Note: the PDK is modified. The flow below ran on ASAP7 with modified .lib files, in which the cells' delays, pin capacitances and power were randomly rescaled. The results are therefore not those of the original ASAP7. The other PDK files (.lef, .gds, wire RC) are unchanged.

===== config.mk =====
export PLATFORM = asap7
export DESIGN_NAME = lfsr_gen
export DESIGN_NICKNAME = d
export VERILOG_FILES = /design/src/rtl/lfsr_gen.sv
export SDC_FILE = /design/constraint.sdc
export NUM_CORES = 1
export LEC_CHECK = 0
export BUFFER_PORTS_ARGS = -buffer_cell BUFx4_ASAP7_75t_R
export CAP_MARGIN = 10
export CORE_MARGIN = 1
export CORE_UTILIZATION = 35
export CORNER = WC
export DETAILED_ROUTE_END_ITERATION = 16
export GPL_TIMING_DRIVEN = 0
export HOLD_SLACK_MARGIN = 3.0
export PLACE_DENSITY_LB_ADDON = 0.05
export SYNTH_ARGS = -nofsm -noshare
export SYNTH_HDL_FRONTEND = slang
export SYNTH_SLANG_ARGS = --single-unit
export WC_NLDM_LIB_FILES = /design/modified/asap7sc7p5t_AO_RVT_SS_nldm_211120.lib /design/modified/asap7sc7p5t_INVBUF_RVT_SS_nldm_220122.lib /design/modified/asap7sc7p5t_OA_RVT_SS_nldm_211120.lib /design/modified/asap7sc7p5t_SIMPLE_RVT_SS_nldm_211120.lib /design/modified/asap7sc7p5t_SEQ_RVT_SS_nldm_220123.lib

===== constraint.sdc =====
# times in ps, capacitances in fF
create_clock -name clk -period 540 [get_ports clk]
set_clock_uncertainty 20 [all_clocks]
set_input_delay 108 -clock clk [delete_from_list [all_inputs] [get_ports clk]]
set_output_delay 108 -clock clk [all_outputs]
set_load 0.5 [all_outputs]

===== src/rtl/lfsr_gen.sv =====
// Parametrised Fibonacci/Galois LFSR with seed load, zero-lockup recovery and wrap flag.
// Optional macro LFSR_PERIOD_EN adds a 32-bit measured sequence period output.
module lfsr_gen #(
   parameter int              WIDTH = 8,
   parameter logic [WIDTH-1:0] TAPS = 8'hB8,
   parameter int              MODE  = 0,
   parameter int              STEPS = 1,
   parameter logic [WIDTH-1:0] SEED = 8'h01
) (
   input  logic             clk,
   input  logic             reset,
   input  logic             en,
   input  logic             load,
   input  logic [WIDTH-1:0] seed_in,
   output logic [WIDTH-1:0] state,
   output logic             bit_out,
   output logic             lockup,
   output logic             zero_seed,
   output logic             wrap
`ifdef LFSR_PERIOD_EN
   ,
   output logic [31:0]      period
`endif
);

   logic [WIDTH-1:0] r_state;
   logic [WIDTH-1:0] r_seed;
   logic             r_bit;
   logic             r_lockup;
   logic             r_zero_seed;
   logic             r_wrap;

   logic [WIDTH-1:0] w_adv;
   logic [WIDTH-1:0] w_state_next;
   logic [WIDTH-1:0] w_seed_next;
   logic             w_lockup_next;
   logic             w_zero_seed_next;
   logic             w_wrap_next;

   function automatic logic [WIDTH-1:0] f_step(input logic [WIDTH-1:0] s);
      if (MODE == 0)
         return {s[WIDTH-2:0], ^(s & TAPS)};
      else
         return {s[WIDTH-2:0], 1'b0} ^ (s[WIDTH-1] ? TAPS : '0);
   endfunction

   // STEPS single steps unrolled into one combinational advance
   always_comb begin
      w_adv = r_state;
      for (int k = 0; k < STEPS; k++)
         w_adv = f_step(w_adv);
   end

   always_comb begin
      w_state_next     = r_state;
      w_seed_next      = r_seed;
      w_lockup_next    = 1'b0;
      w_zero_seed_next = 1'b0;
      w_wrap_next      = 1'b0;
      if (load) begin
         if (seed_in != '0) begin
            w_state_next = seed_in;
            w_seed_next  = seed_in;
         end else begin
            w_state_next     = SEED;
            w_seed_next      = SEED;
            w_zero_seed_next = 1'b1;
         end
      end else if (en) begin
         if (r_state == '0) begin
            w_state_next  = SEED;
            w_lockup_next = 1'b1;
         end else begin
            w_state_next = w_adv;
            w_wrap_next  = (w_adv == r_seed);
         end
      end
   end

   always_ff @(posedge clk) begin
      if (reset) begin
         r_state     <= SEED;
         r_seed      <= SEED;
         r_bit       <= SEED[WIDTH-1];
         r_lockup    <= 1'b0;
         r_zero_seed <= 1'b0;
         r_wrap      <= 1'b0;
      end else begin
         r_state     <= w_state_next;
         r_seed      <= w_seed_next;
         r_bit       <= w_state_next[WIDTH-1];
         r_lockup    <= w_lockup_next;
         r_zero_seed <= w_zero_seed_next;
         r_wrap      <= w_wrap_next;
      end
   end

   assign state     = r_state;
   assign bit_out   = r_bit;
   assign lockup    = r_lockup;
   assign zero_seed = r_zero_seed;
   assign wrap      = r_wrap;

`ifdef LFSR_PERIOD_EN
   logic [31:0] r_cnt;
   logic [31:0] r_period;
   logic [32:0] w_cnt_sum;
   logic [31:0] w_cnt_inc;

   // saturating count so a pathological TAPS never rolls the period over
   assign w_cnt_sum = {1'b0, r_cnt} + 33'(STEPS);
   assign w_cnt_inc = w_cnt_sum[32] ? 32'hFFFF_FFFF : w_cnt_sum[31:0];

   always_ff @(posedge clk) begin
      if (reset) begin
         r_cnt    <= '0;
         r_period <= '0;
      end else if (load) begin
         r_cnt <= '0;
      end else if (en) begin
         if (r_state == '0) begin
            r_cnt <= '0;
         end else if (w_adv == r_seed) begin
            r_period <= w_cnt_inc;
            r_cnt    <= '0;
         end else begin
            r_cnt <= w_cnt_inc;
         end
      end
   end

   assign period = r_period;
`endif

endmodule


===== asap7_excerpts/config.mk =====
# Excerpt of asap7/config.mk
# A value set with ?= is a default, which the design's own settings replace.
export DONT_USE_CELLS          = *x1p*_ASAP7* *xp*_ASAP7*
export DONT_USE_CELLS          += SDF* ICG*
export PLACE_DENSITY ?= 0.60
export MIN_ROUTING_LAYER       ?= M2
export MIN_CLK_ROUTING_LAYER   ?= M4
export MAX_ROUTING_LAYER       ?= M7

===== asap7_excerpts/tech.lef =====
# Excerpt of asap7/lef/asap7_tech_1x_201209.lef
LAYER M2
  TYPE ROUTING ;
  DIRECTION HORIZONTAL ;
  WIDTH 0.018 ;
  PITCH 0.045 0.036 ;
END M2
LAYER M3
  TYPE ROUTING ;
  DIRECTION VERTICAL ;
  PITCH 0.036 ;
  WIDTH 0.018 ;
END M3
LAYER M4
  TYPE ROUTING ;
  DIRECTION HORIZONTAL ;
  PITCH 0.048 ;
  WIDTH 0.024 ;
END M4
LAYER M5
  TYPE ROUTING ;
  DIRECTION VERTICAL ;
  PITCH 0.048 ;
  WIDTH 0.024 ;
END M5
LAYER M6
  TYPE ROUTING ;
  DIRECTION HORIZONTAL ;
  PITCH 0.064 ;
  WIDTH 0.032 ;
END M6
LAYER M7
  TYPE ROUTING ;
  DIRECTION VERTICAL ;
  PITCH 0.064 ;
  WIDTH 0.032 ;
  TYPE ROUTING ;
  DIRECTION VERTICAL ;
END M7
# Excerpt of asap7/lef/asap7sc7p5t_28_R_1x_220121a.lef
SITE asap7sc7p5t
  CLASS CORE ;
  SIZE 0.054 BY 0.270 ;
END asap7sc7p5t

===== asap7_excerpts/setRC.tcl =====
# Excerpt of asap7/setRC.tcl
# kohm/um and fF/um, for estimates until the routed wires are extracted.
set_layer_rc -layer M2 -resistance 4.62311E-02 -capacitance 1.84542E-01
set_layer_rc -layer M3 -resistance 3.63251E-02 -capacitance 1.53955E-01
set_layer_rc -layer M4 -resistance 2.03083E-02 -capacitance 1.89434E-01
set_layer_rc -layer M5 -resistance 1.93005E-02 -capacitance 1.71593E-01
set_layer_rc -layer M6 -resistance 1.18619E-02 -capacitance 1.76146E-01
set_layer_rc -layer M7 -resistance 1.25311E-02 -capacitance 1.47030E-01
set_wire_rc -signal -resistance 3.23151E-02 -capacitance 1.73323E-01
set_wire_rc -clock -resistance 5.13971E-02 -capacitance 1.44549E-01

===== asap7_excerpts/modified/cells.lib =====
/* modified .lib (not the original values) */
/* Excerpt of the modified library that the flow read. Cells: for some kinds of gate, the type with
   the most total area after synthesis of the first run. Some cells of the worst setup path after
   layout of the first run are included. Delay tables are given for some arcs of that path, cut to
   the rows and columns near its slews and loads. Where several tables fit an arc's edges, the
   slowest sets its delay; tables that set no delay on this path are left out. The other tables are
   samples, cut to their first index points. All files have the units and conditions of the first.
   Everything else is left out. */
/* /design/modified/asap7sc7p5t_AO_RVT_SS_nldm_211120.lib (modified) */
library (asap7sc7p5t_AO_RVT_SS_nldm_211120) {
  delay_model : table_lookup;
  capacitive_load_unit (1,ff);
  leakage_power_unit : "1pW";
  time_unit : "1ps";
  voltage_unit : "1V";
  input_threshold_pct_fall : 50;
  input_threshold_pct_rise : 50;
  nom_voltage : 0.63;
  output_threshold_pct_fall : 50;
  output_threshold_pct_rise : 50;
  slew_lower_threshold_pct_fall : 10;
  slew_lower_threshold_pct_rise : 10;
  slew_upper_threshold_pct_fall : 90;
  slew_upper_threshold_pct_rise : 90;
  lu_table_template (delay_template_7x7_x1) {
    variable_1 : input_net_transition;
    variable_2 : total_output_net_capacitance;
  }
  cell (AO21x1_ASAP7_75t_R) {
    area : 0.08748;
    leakage_power () {
      value : 749.918;
    }
    pin (Y) {
      direction : output;
      function : "(A1 * A2) + (B)";
      max_capacitance : 46.08;
      timing () {
        related_pin : "A1";
        timing_sense : positive_unate;
        timing_type : combinational;
        cell_rise (delay_template_7x7_x1) {
          index_1 ("5, 10");
          index_2 ("0.72, 1.44");
          values ( \
            "33.116, 40.1629", \
            "34.8107, 41.8617" \
          );
        }
      }
    }
    pin (A1) {
      direction : input;
      capacitance : 0.694583;
      rise_capacitance : 0.694583;
      fall_capacitance : 0.684531;
    }
    pin (A2) {
      direction : input;
      capacitance : 0.71314;
      rise_capacitance : 0.712819;
      fall_capacitance : 0.71314;
    }
    pin (B) {
      direction : input;
      capacitance : 0.71434;
      rise_capacitance : 0.70921;
      fall_capacitance : 0.71434;
    }
  }
}
/* /design/modified/asap7sc7p5t_INVBUF_RVT_SS_nldm_220122.lib (modified) */
library (asap7sc7p5t_INVBUF_RVT_SS_nldm_211120) {
  lu_table_template (delay_template_7x7_x1) {
    variable_1 : input_net_transition;
    variable_2 : total_output_net_capacitance;
  }
  cell (BUFx2_ASAP7_75t_R) {
    area : 0.0729;
    leakage_power () {
      value : 1320.13;
    }
    pin (Y) {
      direction : output;
      function : "A";
      max_capacitance : 92.16;
      timing () {
        related_pin : "A";
        timing_sense : positive_unate;
        timing_type : combinational;
        cell_rise (delay_template_7x7_x1) {
          index_1 ("5, 10");
          index_2 ("1.44, 2.88");
          values ( \
            "27.58, 33.5664", \
            "29.7237, 35.7369" \
          );
        }
      }
    }
    pin (A) {
      direction : input;
      capacitance : 0.58754;
      rise_capacitance : 0.58754;
      fall_capacitance : 0.587395;
    }
  }
  cell (INVx1_ASAP7_75t_R) {
    area : 0.04374;
    leakage_power () {
      value : 438.438;
    }
    pin (Y) {
      direction : output;
      function : "!A";
      max_capacitance : 46.08;
      timing () {
        related_pin : "A";
        timing_sense : negative_unate;
        timing_type : combinational;
        cell_rise (delay_template_7x7_x1) {
          index_1 ("5, 10");
          index_2 ("0.72, 1.44");
          values ( \
            "11.2277, 16.5243", \
            "13.2272, 18.5604" \
          );
        }
      }
    }
    pin (A) {
      direction : input;
      capacitance : 0.584554;
      rise_capacitance : 0.584554;
      fall_capacitance : 0.583893;
    }
  }
}
/* /design/modified/asap7sc7p5t_OA_RVT_SS_nldm_211120.lib (modified) */
library (asap7sc7p5t_OA_RVT_SS_nldm_211120) {
  lu_table_template (delay_template_7x7_x1) {
    variable_1 : input_net_transition;
    variable_2 : total_output_net_capacitance;
  }
  power_lut_template (power_template_7x7_x1) {
    variable_1 : input_transition_time;
    variable_2 : total_output_net_capacitance;
  }
  cell (OA21x2_ASAP7_75t_R) {
    area : 0.10206;
    leakage_power () {
      value : 1522.36;
    }
    pin (Y) {
      direction : output;
      function : "(A1 * B) + (A2 * B)";
      max_capacitance : 92.16;
      timing () {
        related_pin : "A1";
        timing_sense : positive_unate;
        timing_type : combinational;
        cell_rise (delay_template_7x7_x1) {
          index_1 ("5, 10, 20");
          index_2 ("1.44, 2.88, 5.76");
          values ( \
            "45.2959, 53.9992, 69.1899", \
            "47.5926, 56.3079, 71.5035", \
            "52.7711, 61.4448, 76.6519" \
          );
        }
      }
      internal_power () {
        related_pin : "B";
        when : "(!A1 * A2)";
        rise_power (power_template_7x7_x1) {
          index_1 ("5, 10, 20");
          index_2 ("1.44, 2.88, 5.76");
          values ( \
            "0.126642, 0.132205, 0.137388", \
            "0.12487, 0.130237, 0.13551", \
            "0.121877, 0.126737, 0.132003" \
          );
        }
      }
    }
    pin (A1) {
      direction : input;
      capacitance : 0.677167;
      rise_capacitance : 0.670997;
      fall_capacitance : 0.677167;
    }
    pin (A2) {
      direction : input;
      capacitance : 0.71666;
      rise_capacitance : 0.71666;
      fall_capacitance : 0.715631;
    }
    pin (B) {
      direction : input;
      capacitance : 0.701723;
      rise_capacitance : 0.701723;
      fall_capacitance : 0.693722;
    }
  }
}
/* /design/modified/asap7sc7p5t_SIMPLE_RVT_SS_nldm_211120.lib (modified) */
library (asap7sc7p5t_SIMPLE_RVT_SS_nldm_211120) {
  lu_table_template (delay_template_7x7_x1) {
    variable_1 : input_net_transition;
    variable_2 : total_output_net_capacitance;
  }
  power_lut_template (power_template_7x7_x1) {
    variable_1 : input_transition_time;
    variable_2 : total_output_net_capacitance;
  }
  cell (AND2x2_ASAP7_75t_R) {
    area : 0.08748;
    leakage_power () {
      value : 993.722;
    }
    pin (Y) {
      direction : output;
      function : "(A * B)";
      max_capacitance : 92.16;
    }
    pin (A) {
      direction : input;
      capacitance : 0.581745;
      rise_capacitance : 0.581745;
      fall_capacitance : 0.5683;
    }
    pin (B) {
      direction : input;
      capacitance : 0.637504;
      rise_capacitance : 0.636854;
      fall_capacitance : 0.637504;
    }
  }
  cell (AND4x1_ASAP7_75t_R) {
    area : 0.10206;
    pin (Y) {
      direction : output;
      function : "(A * B * C * D)";
      max_capacitance : 46.08;
      timing () {
        related_pin : "D";
        timing_sense : positive_unate;
        timing_type : combinational;
        cell_rise (delay_template_7x7_x1) {
          index_1 ("20, 40");
          index_2 ("0.72, 1.44");
          values ( \
            "43.1781, 49.2402", \
            "46.3055, 52.3358" \
          );
        }
      }
    }
    pin (A) {
      direction : input;
      capacitance : 0.718979;
      rise_capacitance : 0.718124;
      fall_capacitance : 0.718979;
    }
    pin (B) {
      direction : input;
      capacitance : 0.664223;
      rise_capacitance : 0.664223;
      fall_capacitance : 0.652772;
    }
    pin (C) {
      direction : input;
      capacitance : 0.659502;
      rise_capacitance : 0.659502;
      fall_capacitance : 0.646058;
    }
    pin (D) {
      direction : input;
      capacitance : 0.684425;
      rise_capacitance : 0.684425;
      fall_capacitance : 0.669243;
    }
  }
  cell (NAND2x1_ASAP7_75t_R) {
    area : 0.08748;
    leakage_power () {
      value : 754.726;
    }
    pin (Y) {
      direction : output;
      function : "(!A) + (!B)";
      max_capacitance : 46.08;
      timing () {
        related_pin : "A";
        timing_sense : negative_unate;
        timing_type : combinational;
        cell_rise (delay_template_7x7_x1) {
          index_1 ("5, 10, 20");
          index_2 ("0.72, 1.44");
          values ( \
            "15.0962, 19.883", \
            "16.7544, 21.5823", \
            "20.3222, 25.1208" \
          );
        }
      }
    }
    pin (A) {
      direction : input;
      capacitance : 0.924899;
      rise_capacitance : 0.924899;
      fall_capacitance : 0.89242;
    }
    pin (B) {
      direction : input;
      capacitance : 0.924444;
      rise_capacitance : 0.924352;
      fall_capacitance : 0.924444;
    }
  }
  cell (NOR2x1_ASAP7_75t_R) {
    area : 0.08748;
    leakage_power () {
      value : 1054.97;
    }
    pin (Y) {
      direction : output;
      function : "(!A * !B)";
      max_capacitance : 46.08;
      timing () {
        related_pin : "A";
        timing_sense : negative_unate;
        timing_type : combinational;
        cell_rise (delay_template_7x7_x1) {
          index_1 ("5, 10");
          index_2 ("0.72, 1.44, 2.88");
          values ( \
            "19.1042, 25.4749, 38.0771", \
            "21.3402, 27.7581, 40.4121" \
          );
        }
      }
      internal_power () {
        related_pin : "B";
        rise_power (power_template_7x7_x1) {
          index_1 ("5, 10, 20");
          index_2 ("0.72, 1.44");
          values ( \
            "0.177272, 0.179852", \
            "0.172519, 0.175614", \
            "0.168685, 0.171203" \
          );
        }
      }
    }
    pin (A) {
      direction : input;
      capacitance : 1.08124;
      rise_capacitance : 1.05006;
      fall_capacitance : 1.08124;
    }
    pin (B) {
      direction : input;
      capacitance : 1.099;
      rise_capacitance : 1.099;
      fall_capacitance : 1.09702;
    }
  }
  cell (OR5x1_ASAP7_75t_R) {
    area : 0.11664;
    leakage_power () {
      value : 427.75;
    }
    pin (Y) {
      direction : output;
      function : "(A) + (B) + (C) + (D) + (E)";
      max_capacitance : 46.08;
      timing () {
        related_pin : "A";
        timing_sense : positive_unate;
        timing_type : combinational;
        cell_rise (delay_template_7x7_x1) {
          index_1 ("5, 10, 20");
          index_2 ("0.72, 1.44, 2.88");
          values ( \
            "32.0541, 38.9285, 51.7703", \
            "34.4805, 41.3612, 54.2192", \
            "39.585, 46.4315, 59.2955" \
          );
        }
      }
    }
    pin (A) {
      direction : input;
      capacitance : 0.439583;
      rise_capacitance : 0.439583;
      fall_capacitance : 0.437688;
    }
    pin (B) {
      direction : input;
      capacitance : 0.395612;
      rise_capacitance : 0.389938;
      fall_capacitance : 0.395612;
    }
    pin (C) {
      direction : input;
      capacitance : 0.394207;
      rise_capacitance : 0.386819;
      fall_capacitance : 0.394207;
    }
    pin (D) {
      direction : input;
      capacitance : 0.395371;
      rise_capacitance : 0.38667;
      fall_capacitance : 0.395371;
    }
    pin (E) {
      direction : input;
      capacitance : 0.42922;
      rise_capacitance : 0.419618;
      fall_capacitance : 0.42922;
    }
  }
  cell (XNOR2x1_ASAP7_75t_R) {
    area : 0.17496;
    pin (Y) {
      direction : output;
      function : "(A * B) + (!A * !B)";
      max_capacitance : 46.08;
      timing () {
        related_pin : "A";
        timing_sense : positive_unate;
        timing_type : combinational;
        when : "B";
        cell_fall (delay_template_7x7_x1) {
          index_1 ("20, 40, 80");
          index_2 ("1.44, 2.88, 5.76");
          values ( \
            "51.7146, 61.507, 80.1189", \
            "61.0701, 70.8987, 89.7859", \
            "74.8337, 84.9283, 103.962" \
          );
        }
      }
    }
    pin (A) {
      direction : input;
      capacitance : 1.36524;
      rise_capacitance : 1.35353;
      fall_capacitance : 1.36524;
    }
    pin (B) {
      direction : input;
      capacitance : 1.37388;
      rise_capacitance : 1.36824;
      fall_capacitance : 1.37388;
    }
  }
  cell (XNOR2x2_ASAP7_75t_R) {
    area : 0.16038;
    leakage_power () {
      value : 1836.78;
    }
    pin (Y) {
      direction : output;
      function : "(A * B) + (!A * !B)";
      max_capacitance : 92.16;
      timing () {
        related_pin : "A";
        timing_sense : negative_unate;
        timing_type : combinational;
        when : "!B";
        cell_fall (delay_template_7x7_x1) {
          index_1 ("80, 160");
          index_2 ("1.44, 2.88, 5.76");
          values ( \
            "106.403, 114.792, 128.292", \
            "125.792, 134.104, 147.626" \
          );
        }
      }
      timing () {
        related_pin : "B";
        timing_sense : negative_unate;
        timing_type : combinational;
        when : "!A";
        cell_rise (delay_template_7x7_x1) {
          index_1 ("20, 40, 80");
          index_2 ("1.44, 2.88");
          values ( \
            "70.1714, 78.0155", \
            "78.6079, 86.4654", \
            "90.3186, 98.1539" \
          );
        }
      }
    }
    pin (A) {
      direction : input;
      capacitance : 0.884147;
      rise_capacitance : 0.883349;
      fall_capacitance : 0.884147;
    }
    pin (B) {
      direction : input;
      capacitance : 0.841615;
      rise_capacitance : 0.841615;
      fall_capacitance : 0.758175;
    }
  }
}
/* /design/modified/asap7sc7p5t_SEQ_RVT_SS_nldm_220123.lib (modified) */
library (asap7sc7p5t_SEQ_RVT_SS_nldm_220123) {
  lu_table_template (delay_template_7x7) {
    variable_1 : input_net_transition;
    variable_2 : total_output_net_capacitance;
  }
  power_lut_template (passive_power_template_7x1) {
    variable_1 : input_transition_time;
  }
  cell (DFFHQNx1_ASAP7_75t_R) {
    area : 0.2916;
    leakage_power () {
      value : 1133.37;
    }
    pin (QN) {
      direction : output;
      function : "IQN";
      max_capacitance : 46.08;
      timing () {
        related_pin : "CLK";
        timing_sense : non_unate;
        timing_type : rising_edge;
        cell_rise (delay_template_7x7) {
          index_1 ("40, 80, 160");
          index_2 ("1.44, 2.88, 5.76");
          values ( \
            "103.908, 118.548, 143.249", \
            "116.029, 130.673, 155.376", \
            "133.231, 147.875, 172.587" \
          );
        }
      }
    }
    pin (CLK) {
      direction : input;
      capacitance : 0.451104;
      rise_capacitance : 0.451033;
      fall_capacitance : 0.451104;
      internal_power () {
        when : "(!D * !QN)";
        fall_power (passive_power_template_7x1) {
          index_1 ("5, 10");
          values ( \
            "0.595719, 0.592943" \
          );
        }
      }
    }
    pin (D) {
      direction : input;
      capacitance : 0.529973;
      rise_capacitance : 0.529973;
      fall_capacitance : 0.523844;
    }
    ff (IQN,IQNN) {
      clocked_on : "CLK";
      next_state : "!D";
    }
  }
}

The following results are with the modified .lib, not the original.
== Use of the excerpt's cells after synthesis of the first run ==
Instances and area
  DFFHQNx1: number 19, total area 5.540 um2
  OA21x2: number 16, total area 1.633 um2
  NOR2x1: number 18, total area 1.575 um2
  XNOR2x2: number 8, total area 1.283 um2
  AND2x2: number 8, total area 0.700 um2
  NAND2x1: number 8, total area 0.700 um2
  AO21x1: number 7, total area 0.612 um2
  INVx1: number 12, total area 0.525 um2
  OR5x1: number 3, total area 0.350 um2
  AND4x1: number 3, total area 0.306 um2
  BUFx2: number 4, total area 0.292 um2
  XNOR2x1: number 1, total area 0.175 um2
  other types (11): number 15, total area 1.706 um2
  total: number 122, total area 15.396 um2

== Slew, load and delay along the final worst setup path of the first run ==
Loads are pin plus wire capacitance. Wire resistance can move a delay away from a plain table lookup.
Launch
  kind: flip-flop to flip-flop
  clock arrival at the launching flip-flop: 78.1 ps
Arcs
  DFFHQNx1: arc CLK->QN, edge in and out rise->rise, wire delay to the input 0.0 ps, slew at the input 59.3 ps, fanout 6, load 5.40 fF, arc delay 145.6 ps, output arrival 223.7 ps
  XNOR2x2: arc A->Y, edge in and out rise->fall, wire delay to the input 0.6 ps, slew at the input 111.3 ps, fanout 1, load 1.41 fF, arc delay 113.8 ps, output arrival 338.2 ps
  XNOR2x1: arc A->Y, edge in and out fall->fall, wire delay to the input 0.1 ps, slew at the input 30.3 ps, fanout 2, load 1.80 fF, arc delay 59.0 ps, output arrival 397.2 ps
  XNOR2x2: arc B->Y, edge in and out fall->rise, wire delay to the input 0.1 ps, slew at the input 42.5 ps, fanout 1, load 1.09 fF, arc delay 77.4 ps, output arrival 474.7 ps
  AND4x1: arc D->Y, edge in and out rise->rise, wire delay to the input 0.1 ps, slew at the input 27.2 ps, fanout 1, load 0.69 fF, arc delay 44.0 ps, output arrival 518.9 ps
End of the path
  arrival: 519.0 ps
  data required time: 579.0 ps
  slack: 60.1 ps

The following results are with the modified .lib, not the original.
==> impl_metrics.tcl, run 1 <==
set metrics [dict create \
    outcome "finished clean" \
    drc_errors 0 \
    die_h_um 8.63 \
    hp-class "in -> reg" \
    startpoint_type "register" \
    final_common_cell "BUFx4" \
    report.final.slew_viol_count 0 \
    clk_latency_ps 81 \
    tns_ps 0 \
    min_to "lockup$_SDFF_PP0_" \
    route.m4.wl_um 18 \
    instances_no_fill 194 \
    layout.nets 159 \
    cts_htree_levels 1 \
    cts_tree "built" \
    rsz0062_at_grt "no" \
    synth_cell_types 23 \
    worst_r2r_endpoint "wrap$_SDFF_PP0_" \
    cts.repair.resized 0 \
    worst_pin_slew_ps 113 \
    track_usage_pct 5.21 \
    drt_iter0_markers 27 \
    finalHoldViolCount 0 \
    reg2reg_depth 4 \
    ant_nets 0 \
    syn_area_um2 15.4 \
    synth-seq-cells 19 \
    vias_per_cell 5.49 \
    grt_max_degree 12 \
    routedWlPerCell_um 1.54 \
    drtPass1Iterations 3 \
    wl_m2_um 129 \
    layout-drive-gt1-share_pct 46.6 \
    final_cell_mix "BUFx4, DFFHQNx1, NOR2x1, OA21x2, INVx1" \
    synthCells 122 \
    postCtsSetupBuffers 0 \
    top_layer_used "M5" \
    r2r_start "state[5]$_SDFFE_PP0P_" \
    power_density_nw_per_um2 4950 \
    num_vias 1065 \
    grt_pass1_wl_um 495 \
    wl_um 299 \
    cp-end-kind "register" \
    period_minus_slack_ps 480 \
    ys_seq_area_share_pct 36.0 \
    rows 24 \
    syn_avg_cell_area_um2 0.126 \
    dpl.hpwl_um 234 \
    holdWs_ps 34.1 \
    timing.final.crit_share_pct 88.9 \
    hold_start "en" \
    initial_core_util_pct 36.1 \
    dieArea_um2 74.5 \
    cap_violations 0 \
    area_growth_pct 25.1 \
    io-pin-count 24 \
    clk_pin_slew_ps 59 \
    cts.path.max_buffers 2 \
    crit_type "reg -> reg" \
    cp_common_cell "XNOR2x2" \
    syn_nets 134 \
    whs_path_depth 2 \
    fmax_ghz 2.08 \
    grt_pass1_vias 1088 \
    slew_headroom_pct 64.6 \
    crit_required_ps 579 \
    cp_num_buf_inv 0 \
    peakVddDrop_uv 917 \
    dr_wl_m3_um 136 \
    max_stage_delay_ps 146 \
    slowest_stage "DFFHQNx1" \
    hold_buffers 0 \
    cts_sinks 19 \
    ys.warnings.count 1 \
    power_uw 95.4 \
    core_area_um2 42.7 \
    die_w_um 8.63 \
    leakage_uw 0.130 \
    path_cells "XNOR2x2, XNOR2x1, XNOR2x2, AND4x1" \
    setup_viol_count_final 0 \
    ctsRootBufferMaster "BUFx2" \
    cts_made_buffers 3 \
    num_antenna_cells 0 \
    io_buffers 20 \
    worstPathArrival_ps 519 \
    r2r_slack_ps 60 \
    worstSetupPathDepth 4 \
    placed_cells 190 \
    worst_path_dominant_cell_family "XOR/XNOR gates" \
    fin_util_pct 45.1 \
    critPathMaxFanout 6 \
    gp_congestion 0.480 \
    grt_overflow 0 \
]
-- layout make-up --
class / instances / area, µm²
clock buffers: 4 / 0.423
inverters: 14 / 0.685
well taps: 48 / 1.40
multi-input cells: 82 / 8.56
plain buffers: 7 / 0.612
repair buffers: 20 / 2.04
fillers: 261 / 23.4
flip-flops and latches: 19 / 5.54
-- cells in the mapped netlist --
cell      count  area share, %
DFFHQNx1     19             36
INVx3         1           0.47
OR2x2         1           0.57
XNOR2x1       1            1.1
OA21x2       16             11
BUFx3         1           0.57
NOR2x1       18             10
XOR2x2        2            2.1
INVx4         1           0.57
OR4x1         3            2.0
XNOR2x2       8            8.3
AND4x1        3            2.0
AND2x2        8            4.5
AND5x1        1           0.76
AOI22x1       1           0.95
AND3x1        1           0.57
OR5x1         3            2.3
NAND2x1       8            4.5
INVx1        12            3.4
BUFx4f        2            1.5
NOR3x1        1            1.0
AO21x1        7            4.0
BUFx2         4            1.9
-- power by group --
part | switching (µW) | leakage (µW) | internal (µW)
clock | 10.8 | 0.00495 | 13.7
combinational | 8.61 | 0.106 | 14.0
sequential | 2.38 | 0.0191 | 45.7
-- routing by layer --
layer,vias to the layer above,GRT usage [%]
M7,-,0
M6,0,0
M5,0,2.05
M4,16,1.69
M3,44,10.2
M2,563,11.4
M1,442,-
-- state kept, by name, indices dropped and copies added, names as in the netlist --
signal and cells:
state 8, zero_seed 1, lockup 1, wrap 1, r_seed 8
-- kinds of logic (layout without fill, tap and decap cells) --
family,count (synthesis),count (layout),synth area share (%)
DFF,19,19,36.0
AOI/OAI and AO/OA,24,24,15.5
xor gates and xnor gates,11,11,11.6
buffers and inverters,21,45,8.43
and+or+nand+nor,47,47,28.5
-- through the flow --
| stage | cell area [µm²] | setup WS (ps) |
|---|---|---|
| 6_report | 19.3 | 60.1 |
| 5_1_grt | 19.3 | 47.4 |
| 4_1_cts | 19.3 | 56.6 |
| 3_5_place_dp | 18.8 | 40.9 |
| 3_3_place_gp | 18.8 | 41.8 |
| 2_1_floorplan | 15.4 | 87.1 |
-- worst max path at each step --
| stage | slack (ps) | endpoint | startpoint |
|---|---|---|---|
| detailed placement | 41 | state[0]$_SDFFE_PP1P_ | seed_in[7] |
| global placement | 42 | state[0]$_SDFFE_PP1P_ | seed_in[7] |
| global route | 47 | wrap$_SDFF_PP0_ | state[5]$_SDFFE_PP0P_ |
| floorplan | 87 | wrap$_SDFF_PP0_ | state[5]$_SDFFE_PP0P_ |
| finish | 60 | wrap$_SDFF_PP0_ | state[5]$_SDFFE_PP0P_ |
| CTS | 57 | wrap$_SDFF_PP0_ | state[5]$_SDFFE_PP0P_ |
-- worst register-to-register path: stages, from the launching register on --
cell and delay, ps:
DFFHQNx1 146, XNOR2x2 114, XNOR2x1 59, XNOR2x2 78
AND4x1 44
(Power assumes the default switching activity.)
==> inputs of run 2 (changes only) <==
--- a/config.mk
+++ b/config.mk
@@ -5,6 +5,7 @@
 export SDC_FILE = /design/constraint.sdc
 export NUM_CORES = 1
 export LEC_CHECK = 0
+export ABC_AREA = 1
 export BUFFER_PORTS_ARGS = -buffer_cell BUFx4_ASAP7_75t_R
 export CAP_MARGIN = 10
 export CORE_MARGIN = 1
The following results are with the modified .lib, not the original.
==> run 2 against run 1 <==
  * First-iteration DRC count is 3.7% lower
  * Clock power decreased by 34%
  * Final cell count increased by 3.6%
  * Core utilization fell by 0.89 points
  * Flip-flop and latch count unchanged
  * Setup slack better by 19 ps
  * Final area rose by 5.5%
  * Sequential power shrank 0.8%
  * Via count fell by 2.1%
  * Power fell by 8.7%
  * Critical path type is now reg -> out
==> impl_metrics.tcl, run 2 <==
set metrics [dict create \
    worst_slack_ps 79.3 \
    report.final.slew_viol_count 0 \
    gp_congestion 0.493 \
    leakage_uw 0.142 \
    cts.repair.resized 0 \
    outcome "finished clean" \
    slowest_stage "DFFHQNx1" \
    ant_nets 0 \
    wl_m2_um 128 \
    core_area_um2 45.9 \
    grt_overflow 0 \
    power_density_nw_per_um2 4290 \
    synth_top_area_share_pct 33.9 \
    postCtsSetupBuffers 0 \
    drt_iter0_markers 26 \
    max_stage_delay_ps 132 \
    clk_pin_slew_ps 58 \
    crit_type "reg -> out" \
    path_cells "INVx3, BUFx2, BUFx4" \
    peakVddDrop_uv 753 \
    critPathMaxFanout 5 \
    tns_ps 0 \
    syn_avg_cell_area_um2 0.131 \
    routedWlPerCell_um 1.45 \
    die_w_um 8.83 \
    clk_latency_ps 78 \
    dieArea_um2 78.0 \
    async_flop_share_pct 0 \
    cp_num_buf_inv 3 \
    worstPathArrival_ps 333 \
    cap_violations 0 \
    hp-class "in -> reg" \
    synth_commonest_cells "DFFHQNx1, NAND2x1, AND2x2, OA21x2" \
    synth_area_leader_cell "DFFHQNx1" \
    ctsRootBufferMaster "BUFx2" \
    grt_pass1_wl_um 472 \
    synth_most_common_cell "DFFHQNx1" \
    finalHoldViolCount 0 \
    route.m4.wl_um 20 \
    cts_htree_levels 1 \
    io_buffers 22 \
    layout.nets 164 \
    grt_pass1_vias 1050 \
    startpoint_type "register" \
    yosys-top-cells-area "DFFHQNx1, NAND2x1, AND2x2, OA21x2, XNOR2x2" \
    die_h_um 8.83 \
    rows 25 \
    area_growth_pct 24.3 \
    initial_core_util_pct 35.6 \
    cts_made_buffers 3 \
    track_usage_pct 4.95 \
    hold_buffers 0 \
    fmax_ghz 2.17 \
    num_antenna_cells 0 \
    final_common_cell "BUFx4" \
    syn_area_um2 16.3 \
    num_vias 1043 \
    setup_viol_count_final 0 \
    rsz0062_at_grt "no" \
    cts_sinks 19 \
    cp-end-kind "output port" \
    layout-drive-gt1-share_pct 49.0 \
    period_minus_slack_ps 461 \
    dpl.hpwl_um 248 \
    synth_flop_cell "DFFHQNx1" \
    sw_frac_of_total_pct 25.1 \
    ys_seq_area_share_pct 33.9 \
    final_cell_mix "BUFx4, DFFHQNx1, NAND2x1, AND2x2, OA21x2" \
    timing.final.crit_share_pct 85.3 \
    drtPass1Iterations 2 \
    worst_pin_slew_ps 108 \
    vias_per_cell 5.19 \
    synthCells 125 \
    slew_headroom_pct 66.2 \
    cts.path.max_buffers 2 \
    synth-seq-cells 19 \
    power_frac_seq_pct 54.8 \
    worst_path_dominant_cell_family "flip-flops" \
    power_uw 87.1 \
    internal_power_uw 65.1 \
    cts_tree "built" \
    synth_cell_types 26 \
    grt_max_degree 11 \
    io-pin-count 24 \
    syn_nets 137 \
    ys.warnings.count 1 \
    wl_um 291 \
    clock_power_share_pct 18.7 \
    drc_errors 0 \
    crit_required_ps 412 \
    dr_wl_m3_um 130 \
    pre_cts_ws_ps 135 \
    combPwrFrac_pct 26.5 \
    power.switching_uw 21.9 \
]
## run 2: cell count changes after synthesis, moves of 3 or more
cell	change
OA21x2	-5
AO22x1	+6
NAND2x2	+3
AO21x1	-3
AND2x2	+7
OR5x1	-3
NOR2x1	-9
AND3x1	+3
INVx1	-3
NAND2x1	+9
OR4x1	-3
## run 2: worst paths after layout
path                                             start                endpoint  slack (ps)  cells past startpoint
worst max register to register   state[5]$_SDFFE_PP0P_   state[0]$_SDFFE_PP1P_         130                      8
worst max-delay path             state[7]$_SDFFE_PP0P_                state[7]          79                      3
worst min-delay path                             reset  r_seed[1]$_SDFFE_PP0P_          28                      2
worst min register to register  r_seed[1]$_SDFFE_PP0P_  r_seed[1]$_SDFFE_PP0P_         104                      1
## run 2: per-stage QoR
| step | util (%) | instance area [µm²] | cells | hold WS, ps |
|---|---|---|---|---|
| after floorplan | - | 16.3 | 125 | 81.9 |
| after global placement | 43.7 | 20.0 | 197 | 105 |
| after detailed placement | 43.7 | 20.0 | 197 | 105 |
| after CTS | 44.2 | 20.3 | 201 | 24.7 |
| after global routing | 44.2 | 20.3 | 201 | 22.8 |
| final | 44.2 | 20.3 | 201 | 27.6 |
## run 2: logic make-up after synthesis
kind of cell	count (synthesis)	synth area share [%]
simple gates	56	34.0
buf+inv	19	8.74
flops	19	33.9
compound gates	24	16.5
xor+xnor	7	6.87
## run 2: final cells by class
cell class / count / area (µm²)
well taps: 50 / 1.46
repair buffers: 22 / 2.25
fillers: 264 / 25.6
clock buffers: 3 / 0.219
plain buffers: 4 / 0.496
multi-input cells: 87 / 9.37
inverters: 15 / 0.933
flip-flops and latches: 19 / 5.54
clock inverters: 1 / 0.0437
## run 2: power by group through the flow
stage | registers (µW) | clock network (µW) | logic [µW]
final | 47.7 | 16.3 | 23.1
after global routing | 47.9 | 17.7 | 24.1
after CTS | 47.7 | 16.9 | 23.3
after detailed placement | 49.5 | 0 | 23.3
after global placement | 49.5 | 0 | 23.2
after floorplan | 49.2 | 0 | 17.1
## run 2: metal layers
metal	part of all wire, %	GRT usage (%)
M7	0	0
M5	3.4	2.01
M4	6.9	2.13
M6	0	0
M3	45	9.11
M2	44	10.9
## run 2: worst register-to-register path, stage delays in order (launching register included)
cell and delay, ps:
DFFHQNx1 144, NAND2x1 39, NOR2x1 45, NAND2x1 30, NAND3x1 30, NAND2x1 20
NAND2x1 20, NAND2x1 24, NAND2x2 17
==> inputs of run 3 (changes only) <==
==> constraint.sdc (replaced) <==
# times in ps, capacitances in fF
create_clock -name clk -period 540 [get_ports clk]
set_clock_uncertainty 20 [all_clocks]
set_input_delay 27 -clock clk [delete_from_list [all_inputs] [get_ports clk]]
set_output_delay 27 -clock clk [all_outputs]
set_load 0.5 [all_outputs]
The following results are with the modified .lib, not the original.
==> run 3 against run 2 <==
  * Hold slack got worse by 21 ps
  * Setup slack improved by 50 ps
  * Sequential share of layout area fell by 0.95 points
  * Non-clock buffer count rose by 10
  * Highest routed layer unchanged
==> impl_metrics.tcl, run 3 (synthesized netlist as in run 2, its figures left out) <==
set metrics [dict create \
    core_area_um2 45.9 \
    cts_made_buffers 3 \
    power_density_nw_per_um2 4210 \
    final_cell_mix "BUFx4, DFFHQNx1, NAND2x1, AND2x2, BUFx2" \
    die_w_um 8.83 \
    peakVddDrop_uv 766 \
    path_cells "NAND2x1, NOR2x1, NAND2x1, NAND3x1, NAND2x1, NAND2x1, NAND2x1, NAND2x2" \
    dpl.hpwl_um 248 \
    period_minus_slack_ps 410 \
    timing.final.crit_share_pct 76.0 \
    gr-usage-m4_pct 2.02 \
    fillers 263 \
    rsz0062_at_grt "no" \
    worstPathArrival_ps 447 \
    reg2reg_depth 8 \
    sw_frac_of_total_pct 25.3 \
    grtUsagem2_pct 11.2 \
    crit_required_ps 577 \
    startpoint_type "register" \
    area_growth_pct 28.7 \
    clock_power_share_pct 18.6 \
    num_antenna_cells 0 \
    cts.repair.resized 0 \
    seqCellArea_um2 5.54 \
    power_frac_seq_pct 53.9 \
    ctsRootBufferMaster "BUFx2" \
    routedWlPerCell_um 1.39 \
    drt_iter0_markers 29 \
    cp_num_buf_inv 0 \
    tns_ps 0 \
    wl_um 294 \
    worst_path_dominant_cell_family "simple AND/OR/NAND/NOR gates" \
    finalHoldViolCount 0 \
    cp_common_cell "NAND2x1" \
    num_vias 1083 \
    leakage_uw 0.150 \
    final_common_cell "BUFx4" \
    grt_max_degree 11 \
    cap_violations 0 \
    power.switching_uw 22.4 \
    die_h_um 8.83 \
    grt-busiest-layer "M2" \
    r2r_start "state[5]$_SDFFE_PP0P_" \
    io-pin-count 24 \
    io_buffers 22 \
    hp-class "in -> reg" \
    gp_congestion 0.493 \
    setup_viol_count_final 0 \
    multi_input_area_um2 9.37 \
    drtPass1Iterations 2 \
    slew_headroom_pct 66.2 \
    cts.path.max_buffers 2 \
    power_uw 88.5 \
    fmax_ghz 2.44 \
    crit_type "reg -> reg" \
    cts_sinks 19 \
    clk_pin_slew_ps 59 \
    initial_core_util_pct 35.6 \
    outcome "finished clean" \
    r2r_slack_ps 130 \
    worst_r2r_endpoint "state[0]$_SDFFE_PP1P_" \
    use_m3_pct 9.24 \
    vias_per_cell 5.13 \
    critPathMaxFanout 4 \
    dieArea_um2 78.0 \
    min_to "r_seed[0]$_SDFFE_PP1P_" \
    placed_area_um2 20.0 \
    clk_latency_ps 79 \
    cts_tree "built" \
    worst_slack_ps 130 \
    grt_overflow 0 \
    track_usage_pct 4.99 \
    ant_nets 0 \
    max_stage_delay_ps 144 \
    whs_path_depth 4 \
    hold_start "seed_in[7]" \
    stdcell_area_um2 21.0 \
    combPwrFrac_pct 27.5 \
    worst_pin_slew_ps 108 \
    layout-drive-gt1-share_pct 52.2 \
    rows 25 \
    slowest_stage "DFFHQNx1" \
    layout.nets 174 \
    pre_cts_ws_ps 135 \
    cts_htree_levels 1 \
    drc_errors 0 \
    cp-end-kind "register" \
    grt_pass1_vias 1075 \
    internal_power_uw 66.0 \
    report.final.slew_viol_count 0 \
    grt_pass1_wl_um 477 \
]
==> run 3: worst max-delay path by stage <==
stage | start | endpoint | slack (ps) | cells after the start
2_1_floorplan | state[4]$_SDFFE_PP0P_ | wrap$_SDFF_PP0_ | 159 | 5
3_3_place_gp | state[5]$_SDFFE_PP0P_ | state[0]$_SDFFE_PP1P_ | 133 | 8
3_5_place_dp | state[5]$_SDFFE_PP0P_ | state[0]$_SDFFE_PP1P_ | 135 | 9
4_1_cts | state[5]$_SDFFE_PP0P_ | state[0]$_SDFFE_PP1P_ | 127 | 8
5_1_grt | state[5]$_SDFFE_PP0P_ | state[0]$_SDFFE_PP1P_ | 111 | 8
6_report | state[5]$_SDFFE_PP0P_ | state[0]$_SDFFE_PP1P_ | 130 | 8
==> run 3: per-stage QoR <==
| step | instances | hold WS, ps | utilization (%) |
|---|---|---|---|
| floorplan | 125 | 0.883 | - |
| finish | 211 | 6.95 | 45.8 |
| detailed placement | 197 | 44.9 | 43.7 |
| global placement | 197 | 44.9 | 43.7 |
| global route | 211 | 3.49 | 45.8 |
| CTS | 209 | 3.52 | 45.5 |
==> run 3: power groups by stage <==
stage / Combinational (µW) / Sequential [µW] / Clock [µW]
global placement: 23.2 / 49.5 / 0
floorplan: 17.1 / 49.2 / 0
global route: 25.4 / 47.9 / 17.7
finish: 24.4 / 47.7 / 16.5
detailed placement: 23.3 / 49.5 / 0
CTS: 24.3 / 47.7 / 16.9
==> run 3: worst reg2reg max path, delay by kind of cell (launching register included) <==
kind | cells | stage delay (ps)
and+or+nand+nor | 8 | 225
DFF | 1 | 144
==> run 3: cell type report <==
cell class / count / area share (%)
Multi-Input combinational cell: 87 / 44.6
Sequential cell: 19 / 26.3
Timing Repair Buffer: 32 / 14.1
Tap cell: 50 / 6.93
Inverter: 15 / 4.44
Buffer: 4 / 2.36
Clock buffer: 3 / 1.04
Clock inverter: 1 / 0.208
==> run 3: what timing repair did <==
item                       4_1_cts  5_1_grt
setup buffers                    0        0
hold endpoints to repair        12        1
hold buffers                     8        2
setup endpoints to repair        0        0
==> run 3: per-layer routing <==
metal,wire (µm),vias to the layer above
M1,-,472
M2,130,557
M3,133,41
M4,19,13
M5,10,0
M6,0,0
M7,0,-
